==> src/rtl/vram_access_scheduler.sv <==
// Shares one single-port synchronous VRAM between CRT pixel fetches (priority) and game accesses.
// Optional: define VRAM_BLANK_ONLY_WRITES_EN to admit game writes only during blanking.
module vram_access_scheduler #(
    parameter int ResolutionSize = 10,
    parameter int AddrSize       = 12,
    parameter int DataSize       = 8
) (
    input  logic                      Clock,
    input  logic                      Reset,
    input  logic                      PixelClock,
    input  logic [ResolutionSize-1:0] xpos,
    input  logic [ResolutionSize-1:0] ypos,
    input  logic [ResolutionSize-1:0] Xresolution,
    input  logic [ResolutionSize-1:0] Yresolution,
    input  logic                      GameReq,
    input  logic                      GameWe,
    input  logic [AddrSize-1:0]       GameAddr,
    input  logic [DataSize-1:0]       GameWData,
    output logic                      GameAck,
    output logic [DataSize-1:0]       GameRData,
    output logic [AddrSize-1:0]       MemAddr,
    output logic                      MemWe,
    output logic [DataSize-1:0]       MemWData,
    input  logic [DataSize-1:0]       MemRData,
    output logic [DataSize-1:0]       PixelData,
    output logic                      PixelValid,
    output logic                      Underrun
);

    typedef enum logic [2:0] {
        IDLE      = 3'd0,
        DISP      = 3'd1,
        DISP_DATA = 3'd2,
        GAME      = 3'd3,
        GAME_DATA = 3'd4
    } state_t;

    state_t              state;
    logic [AddrSize-1:0] disp_addr;
    logic                disp_pending;
    logic                game_we_q;

    logic active;
    logic pix_act;
    logic pix_blank;
    logic disp_need;
    logic game_go;

    assign active    = (xpos < Xresolution) && (ypos < Yresolution);
    assign pix_act   = PixelClock && active;
    assign pix_blank = PixelClock && !active;
    assign disp_need = disp_pending || pix_act;

`ifdef VRAM_BLANK_ONLY_WRITES_EN
    // Writes wait for blanking so the visible frame is never torn; reads go anywhere.
    assign game_go = GameReq && !(GameWe && active);
`else
    assign game_go = GameReq;
`endif

    always_ff @(posedge Clock or posedge Reset) begin
        if (Reset) begin
            state        <= IDLE;
            disp_addr    <= '0;
            disp_pending <= 1'b0;
            game_we_q    <= 1'b0;
            GameAck      <= 1'b0;
            GameRData    <= '0;
            MemAddr      <= '0;
            MemWe        <= 1'b0;
            MemWData     <= '0;
            PixelData    <= '0;
            PixelValid   <= 1'b0;
            Underrun     <= 1'b0;
        end else begin
            MemWe      <= 1'b0;
            GameAck    <= 1'b0;
            PixelValid <= 1'b0;

            // Memory-side outputs are loaded on entry so they are visible during DISP/GAME.
            case (state)
                IDLE: begin
                    if (disp_need) begin
                        state     <= DISP;
                        MemAddr   <= disp_addr;
                        disp_addr <= disp_addr + AddrSize'(1);
                    end else if (game_go) begin
                        state     <= GAME;
                        MemAddr   <= GameAddr;
                        MemWe     <= GameWe;
                        MemWData  <= GameWData;
                        game_we_q <= GameWe;
                    end
                end
                DISP:      state <= DISP_DATA;
                DISP_DATA: begin
                    state      <= IDLE;
                    PixelData  <= MemRData;
                    PixelValid <= 1'b1;
                end
                GAME:      state <= GAME_DATA;
                GAME_DATA: begin
                    state   <= IDLE;
                    GameAck <= 1'b1;
                    if (!game_we_q)
                        GameRData <= MemRData;
                end
                default:   state <= IDLE;
            endcase

            // A pending fetch is consumed in DISP; a second tick before that is lost.
            if (pix_act) begin
                disp_pending <= 1'b1;
                if (disp_pending && (state != DISP))
                    Underrun <= 1'b1;
            end else if (state == DISP) begin
                disp_pending <= 1'b0;
            end

            if (pix_blank) begin
                PixelData  <= '0;
                PixelValid <= 1'b0;
                if (ypos >= Yresolution)
                    disp_addr <= '0;
            end
        end
    end

endmodule

==> config.mk <==
export PLATFORM = ihp-sg13g2
export DESIGN_NAME = vram_access_scheduler
export DESIGN_NICKNAME = d
export VERILOG_FILES = /design/src/rtl/vram_access_scheduler.sv
export SDC_FILE = /design/constraint.sdc
export NUM_CORES = 1
export LEC_CHECK = 0
export BUFFER_PORTS_ARGS = -buffer_cell sg13g2_buf_2
export CAP_MARGIN = 20
export CELL_PAD_IN_SITES_DETAIL_PLACEMENT = 1
export CELL_PAD_IN_SITES_GLOBAL_PLACEMENT = 1
export CORE_MARGIN = 20
export CORE_UTILIZATION = 40
export CTS_CLUSTER_SIZE = 4
export DETAILED_ROUTE_END_ITERATION = 10
export GPL_TIMING_DRIVEN = 0
export PLACE_DENSITY_LB_ADDON = 0.1
export SLEW_MARGIN = 20
export SYNTH_ARGS = -nofsm -noshare
export SYNTH_HDL_FRONTEND = slang
export SYNTH_SLANG_ARGS = --single-unit
==> constraint.sdc <==
create_clock -name Clock -period 1.5 [get_ports Clock]
set_input_delay 0.075 -clock Clock [delete_from_list [all_inputs] [get_ports Clock]]
set_output_delay 0.075 -clock Clock [all_outputs]
set_load 0.02 [all_outputs]
* After elaboration in Yosys (flattened, before gate mapping)
Cells that the tools add are included. Widths: inputs -> output; s select.
Operators by class: $add $sub $neg 1, $mul 0, div/mod/pow operators 0, magnitude comparators 3, equal/unequal tests 6, shift-type cells 0, multiplexer cells 19, bitwise gates (word level) 2, reductions and logical operators 14
Operators with widths (number):
- $mux 12 | 6
- $lt 10x10->1 | 2
- $mux 8 | 2
- $add 12x1->12 const B | 1
- $ge 10x10->1 | 1
- $pmux 3 s3 | 1
- $mux 1 | 8
- $eq 3x2->1 const B | 2
- $mux 3 | 2
- $reduce_and 2->1 | 3
- $reduce_bool 2->1 | 3
- $logic_and 1x1->1 | 4
- $eq 3x1->1 const B | 1
- $eq 3x3->1 const B | 1
- $logic_not 3->1 | 1
- $ne 3x1->1 const B | 1
- $ne 3x3->1 const B | 1
- $reduce_and 3->1 | 1
- $not 1->1 | 2
- $logic_not 1->1 | 1
- $logic_or 1x1->1 | 1
Storage, ports and cells: register bits after elaboration 57, latch bits 0, memory bits (writable) 0, ROM bits 0, input port bits 73, output and inout port bits 40, logic and storage cells 57, memories kept 0

* Longest topological paths before layout
Gate-level depths: netlist of run 1.
depth after elaboration 8, gate-level depth with buffers 9

* Worst setup path after synthesis of run 1
OpenSTA, ideal clock, no wires.
kind input -> register, start point input port Xresolution[0], end point register MemWData[0], library setup time 0.122 ns, arrival time 1.167 ns, data required time 1.378 ns, path slack 0.211 ns, cell stages on the path 8, cell sequence nor2b_1 > a221oi_1 > a221oi_1 > or4_1 > and4_2 > nor4_2 > buf_8 > mux2_1
On the way: cells in the longest elaborated chain, start to end 6
RTL lines:
- start: declaration | line 13 | input logic [ResolutionSize-1:0] Xresolution,
- $lt 10x10->1 | line 49 | assign active = (xpos < Xresolution) && (ypos < Yresolution);
- $logic_and 1x1->1 | line 49
- $logic_and 1x1->1 | line 50 | assign pix_act = PixelClock && active;
- $logic_or 1x1->1 | line 52 | assign disp_need = disp_pending || pix_act;
- $not 1->1 (no line)
- $reduce_and 3->1 (no line)
- end signal: assignment | line 91 | MemWData <= GameWData;
- end: declaration | line 23 | output logic [DataSize-1:0] MemWData,
No other way between the ends. A chain may end at the register's enable or synchronous reset.

* Worst setup path after layout of run 1
start point register state[0], end point register disp_addr[9]
On the way: cells in the longest elaborated chain, start to end 4
RTL lines:
- start: declaration | line 38 | state_t state;
- start signal: assignment | line 63 | state <= IDLE;
- start signal: assignment | line 84 | state <= DISP;
- start signal: assignment | line 88 | state <= GAME;
- $logic_not 3->1 * | line 81 | case (state)
- $mux 12 * | line 81
- $mux 12 | line 123 | if (ypos >= Yresolution)
- $mux 12 * | line 120 | if (pix_blank) begin
- end signal: assignment | line 86 | disp_addr <= disp_addr + AddrSize'(1);
- end: declaration | line 39 | logic [AddrSize-1:0] disp_addr;
Every way passes the cells marked *; elsewhere a longest branch is shown, timed or not.

==> flow_summary.ini, run 1 <==
[final_layout]
nets = 619
area_growth_pct = 35.09
final_cell_mix = 117 x buf_2, 57 x dfrbpq_1, 52 x buf_1
instances_no_fill = 551
drive_above_1_share = 0.2632
diodes = 0
final_common_cell = buf_2
fin_area_um2 = 7880

[floorplanning]
tap-cell-count = 0
rows = 31
fp.dieH_um = 160.8
die_w_um = 160.8
start_util = 0.4132
ios = 113
coreArea_um2 = 14120
dieArea_um2 = 25840

[min_path]
min_from = GameAddr[3]
hold_path.class = primary input to flop
holdPathStages = 4
min_to = MemAddr[3]$_DFFE_PP0P_

[drt]
first_iter_violations = 141
via_per_inst = 5.864
vias = 3231
drc = 0
ant_nets = 0
routed_wl_mm = 16.13
first_pass_iters = 4
post_drt_wl_per_cell_um = 29.27

[setup_path]
r2r-start = state[0]$_DFFE_PP0P_
cp.buffers_inverters = 1
crit_family = simple AND/OR/NAND/NOR gates
critical-path-slowest-cell = and3_1
rr_worst_depth = 7
path_cells = nor3_2 -> buf_4 -> and2_1 -> and3_1 -> nand4_1 -> a21oi_1 -> mux2_1
cp.arrival_ns = 1.59
critPathLaunchType = flop
reg2reg_slack_ns = 0.12
critPathRequiredTime_ns = 1.71
r2r_end = disp_addr[9]$_DFF_PP0_
path_max_fanout = 8
critPathKind = flop to flop
critPathMaxStageDelay_ns = 0.22
cp-end-kind = flop

[timing]
finalMaxSlewViolations = 0
hold_viol_final = 0
fin_hold_ws_ns = 0.05573
tightest_slew_ns = 0.2592
post-route-period-util = 0.9221
finalWorstPathRequiredPeriod_ns = 1.383
fmax_mhz = 723.0
drv_fanout = 1
maxSlewHeadroom = 0.8966
setup-violations-final = 0
fin_skew_ns = 0.006933
setup_tns_ns = 0
rsz0062_at_grt = true

[cts]
cts.reportedPaths.clkPinSlew_ns = 0.03
cts_sinks = 57
cts_max_level = 4
clock_latency_ns = 0.33
cts_tree = built
numCtsBuffers = 17
cts_buffer_depth = 2
root_buffer = buf_4

[grt]
grt_pass1_wl_mm = 24.80
grt_max_degree = 17
grt_pass1_vias = 3509
gr-total-overflow = 0
antenna_found_initial = 0
grt_util_all_layers = 0.08500

[pwr]
netSwitchingFraction = 0.2894
p_leak_uw = 0.3884
powerDensity_nw_per_um2 = 786.4
p_clk_frac = 0.210
p_sw_uw = 1794
p_comb_frac = 0.310
p_total_uw = 6197
intPower_uw = 4403
ir_worst_vdd_mv = 11.19
p_seq_frac = 0.480

[synthesis]
ys_seq_elements = 57
syn_area_per_cell_um2 = 16.25
synth_nets = 432
synth_seq_area_share = 0.4787
synth_comb_area_leader = simple AND/OR/NAND/NOR gates
synth.distinct_cells = 30
yosysTopAreaCell = dfrbpq_1
synth_compound_area_frac = 0.08579
synth.top_cell.area_share = 0.4787
synthMuxAreaShare = 0.09021
syn_inst = 359
synth_simple_gate_area_frac = 0.2890
synth_xor_area_frac = 0.007465
yosys_warnings = 1
synth_area_um2 = 5833
synthTopCellsByArea = dfrbpq_1 48%, mux2_1 9.0%, nand4_1 7.8%

[place]
gp_congestion = 0.5064
hpwl_mm = 12.31
placed_cells = 503
portBuffers = 111
dpl_cell_area_um2 = 7080

[status]
violations = max-fanout violations
status = complete, but fails checks

[job]
maxCapViolCount = 0
==> state kept, by name (all words and copies together), names as in the netlist <==
name and count:
PixelValid 1, disp_addr 12, GameRData 8, PixelData 8, GameAck 1, state 3, game_we_q 1, MemAddr 12
Underrun 1, MemWe 1, MemWData 8, disp_pending 1
==> synth_stat cells <==
cell,n
buf_1,19
and4_1,1
nor4_1,1
nand2_1,29
xnor2_1,1
a21oi_1,15
mux2_1,29
and2_1,28
a221oi_1,3
and4_2,1
nor3_1,2
nand2b_1,10
nand3_1,13
or2_1,1
nor2_1,22
dfrbpq_1,57
and3_1,2
or4_1,1
buf_8,1
a21oi_2,1
buf_4,2
buf_2,2
o21ai_1,23
inv_1,14
xor2_1,2
nor4_2,2
nand4_1,42
nor3_2,1
a22oi_1,9
nor2b_1,25
==> how the worst max path moves through the flow <==
stage	from	endpoint	depth (start not counted)
after floorplan	Xresolution[0]	MemWData[0]$_DFFE_PP0P_	8
after global placement	Reset	MemAddr[7]$_DFFE_PP0P_	2
after detailed placement	Xresolution[0]	MemAddr[0]$_DFFE_PP0P_	12
after CTS	state[1]$_DFFE_PP0P_	disp_addr[9]$_DFF_PP0_	8
after global routing	Xresolution[0]	MemAddr[9]$_DFFE_PP0P_	12
final	state[0]$_DFFE_PP0P_	disp_addr[9]$_DFF_PP0_	7
==> final cells by class <==
| type | instances | area, µm² |
|---|---|---|
| Timing Repair Buffer | 169 | 1615 |
| Buffer | 23 | 201.4 |
| Multi-Input combinational cell | 264 | 2765 |
| Inverter | 14 | 76.20 |
| Sequential cell | 57 | 2792 |
| Clock buffer | 17 | 391.9 |
| Clock inverter | 7 | 38.10 |
| Fill cell | 964 | 6238 |
==> logic make-up after synthesis <==
kind of cell,after synthesis
AO/OA/AOI/OAI,51
XOR/XNOR,3
buffers and inverters,38
flip-flops,57
multiplexers,29
AND/OR/NAND/NOR,181
==> power by group through the flow <==
stage | Clock [µW] | Sequential [µW] | Combinational [µW]
floorplan | 0 | 3190 | 821
global placement | 0 | 2980 | 1690
detailed placement | 0 | 2990 | 1820
CTS | 1320 | 2970 | 1890
global route | 1390 | 3010 | 2080
finish | 1300 | 2970 | 1920
==> tightest hold or removal path, delay by kind of cell <==
family	cells	cell delay, ns
AND/OR/NAND/NOR	3	0.21
buffers and inverters	1	0.06
==> what timing repair did <==
| item | CTS | global route |
|---|---|---|
| setup buffers | 0 | 6 |
| hold endpoints to repair | 26 | 0 |
| pin swaps | 0 | 3 |
| hold buffers | 19 | 0 |
| resized for setup | 3 | 5 |
| setup endpoints to repair | 8 | 24 |
==> stage by stage <==
step                  util  worst slack, ns
finish              0.5582           0.1169
global route        0.5582        -0.006583
CTS                 0.5544          0.02452
detailed placement  0.5015          -0.3006
global placement    0.4845          -0.2809
floorplan                -           0.2114
==> metal layers <==
layer	GRT usage	vias to the layer above	wire (µm)
Metal1	-	1692	-
Metal2	0.2358	1499	9782
Metal3	0.1162	40	6097
Metal4	0.003165	0	248
Metal5	0	-	0
Power figures use the tool's default switching activity.
==> inputs of run 2 (changes only) <==
--- a/config.mk
+++ b/config.mk
@@ -5,12 +5,13 @@
 export SDC_FILE = /design/constraint.sdc
 export NUM_CORES = 1
 export LEC_CHECK = 0
+export ABC_AREA = 0
 export BUFFER_PORTS_ARGS = -buffer_cell sg13g2_buf_2
 export CAP_MARGIN = 20
 export CELL_PAD_IN_SITES_DETAIL_PLACEMENT = 1
 export CELL_PAD_IN_SITES_GLOBAL_PLACEMENT = 1
 export CORE_MARGIN = 20
-export CORE_UTILIZATION = 40
+export CORE_UTILIZATION = 28
 export CTS_CLUSTER_SIZE = 4
 export DETAILED_ROUTE_END_ITERATION = 10
 export GPL_TIMING_DRIVEN = 0
==> run 2 against run 1 <==
  * The flow still finishes with violations (max-fanout violations)
  * Via count is 2.7% lower
  * Global-route usage down 1.9 points
  * First-iteration DRC count grew 1.4%
  * Sequential power hardly changed
  * Non-clock buffer count stayed put
  * Hold slack better by 0.040 ns
  * Combinational power about the same
  * Register-to-register slack about the same
  * Utilization is 15 points lower
  * Clock skew fell by 0.0028 ns
  * Cell count did not move
==> flow_summary.ini, run 2 (synthesized netlist as in run 1, its figures left out) <==
[grt]
grt_pass1_vias = 3572
grt_pass1_wl_mm = 24.98
gr-total-overflow = 0
grt_max_degree = 17
antenna_found_initial = 0
grt_util_all_layers = 0.06552

[pwr]
ir_worst_vdd_mv = 7.269
p_leak_uw = 0.7528
powerDensity_nw_per_um2 = 858.9

[job]
maxCapViolCount = 0

[timing]
fin_skew_ns = 0.004153
post-route-period-util = 0.9281
maxSlewHeadroom = 0.8965
hold_viol_final = 0
drv_fanout = 1
tightest_slew_ns = 0.2596
finalMaxSlewViolations = 0
fin_ws_ns = 0.1079
finalWorstPathRequiredPeriod_ns = 1.392
fmax_mhz = 718.3
setup-violations-final = 0
rsz0062_at_grt = false

[final_layout]
area_growth_pct = 41.43
final_common_cell = buf_2
final_core_util = 0.4096
drive_above_1_share = 0.2740
final_cell_mix = 121 x buf_2, 57 x dfrbpq_1, 47 x buf_1
top_regs = MemAddr (12), disp_addr (12)
diodes = 0
instances_no_fill = 551
nets = 619

[place]
placed_cells = 502
hpwl_mm = 12.84
dpl_worst_slack_ns = -0.4294
gp_congestion = 0.5133
portBuffers = 111

[drt]
first_pass_iters = 4
wl_metal3_mm = 7.237
vias = 3145
ant_nets = 0
first_iter_violations = 143
dr_wl_metal4_um = 20
metal2Wirelength_mm = 9.063
post_drt_wl_per_cell_um = 29.62
drc = 0
via_per_inst = 5.708
routed_wl_mm = 16.32

[floorplanning]
start_util = 0.2896
rows = 37
ios = 113
coreArea_um2 = 20140
tap-cell-count = 0
dieArea_um2 = 33980
fp.dieH_um = 184.3
die_w_um = 184.3

[cts]
clock_latency_ns = 0.29
root_buffer = buf_8
cts_buffer_depth = 2
cts.reportedPaths.clkPinSlew_ns = 0.03
cts_tree = built
cts_max_level = 4
cts_sinks = 57
numCtsBuffers = 17

[setup_path]
critPathKind = flop to flop
critPathMaxStageDelay_ns = 0.39
cpMostUsedCell = nand2_1
path_max_fanout = 8
critPathRequiredTime_ns = 1.67
critical-path-slowest-cell = dlygate4sd3_1
reg2reg_slack_ns = 0.11
critPathLaunchType = flop
cp.buffers_inverters = 3
path_cells = nor2_1 -> buf_2 -> nand2_1 -> buf_1 -> nand2_1 -> a22oi_1 -> dlygate4sd3_1
crit_family = buffers and inverters
cp-end-kind = flop
cp.arrival_ns = 1.56

[status]
status = complete, but fails checks
violations = max-fanout violations

[min_path]
hold_path.class = primary input to flop
run 2: power by group:
part	internal, µW	switching (µW)
Combinational	810	1080
Sequential	2770	196
Clock	1610	622
Total	5180	1900
run 2: path summary, 6_finish.rpt:
kind                                 startpoint                  endpoint  cells after the start
setup / recovery           state[0]$_DFFE_PP0P_  PixelData[6]$_DFFE_PP0P_                      7
hold reg to reg            Underrun$_DFFE_PP0P_      Underrun$_DFFE_PP0P_                      2
min in group asynchronous                 Reset  PixelData[1]$_DFFE_PP0P_                      3
hold / removal                      GameAddr[1]    MemAddr[1]$_DFFE_PP0P_                      4
setup reg to reg           state[0]$_DFFE_PP0P_  PixelData[6]$_DFFE_PP0P_                      7
max in group asynchronous                 Reset  GameRData[1]$_DFFE_PP0P_                      5
run 2: what timing repair did:
item / 4_1_cts / 5_1_grt
gates cloned: 0 / 0
hold buffers: 19 / 0
pin swaps: 3 / 6
gates resized for setup: 4 / 10
hold endpoints to repair: 26 / 0
setup buffers: 3 / 4
setup endpoints to repair: 22 / 25
run 2: stage by stage:
step	TNS [ns]	area, µm²	hold slack, ns	power [µW]
final	0	8250	0.09582	7086
after global routing	0	8250	0.1085	7431
after CTS	0	8203	0.08383	7138
after detailed placement	-10.22	7073	0.2377	4825
after global placement	-21.68	6840	0.2338	4713
after floorplan	0	5833	0.1615	4007
run 2: area by class of cell:
type                            count  area [µm²]
Fill cell                        1417       11890
Sequential cell                    57        2792
Multi-Input combinational cell    264        2763
Timing Repair Buffer              169        1628
Clock buffer                       17       749.3
Buffer                             23       203.2
Inverter                           14       76.20
Clock inverter                      7       38.10
run 2: worst reg2reg max path, stage by stage (launching register included):
cell	delay (ns)
dfrbpq_1	0.20
nor2_1	0.12
buf_2	0.17
nand2_1	0.10
buf_1	0.17
nand2_1	0.07
a22oi_1	0.06
dlygate4sd3_1	0.39
run 2: metal layers:
| metal | GRT usage | vias up | share of wire |
|---|---|---|---|
| Metal1 | - | 1696 | - |
| Metal2 | 0.1647 | 1443 | 0.56 |
| Metal3 | 0.1043 | 6 | 0.44 |
| Metal4 | 0 | 0 | 0.0012 |
| Metal5 | 0 | - | 0 |
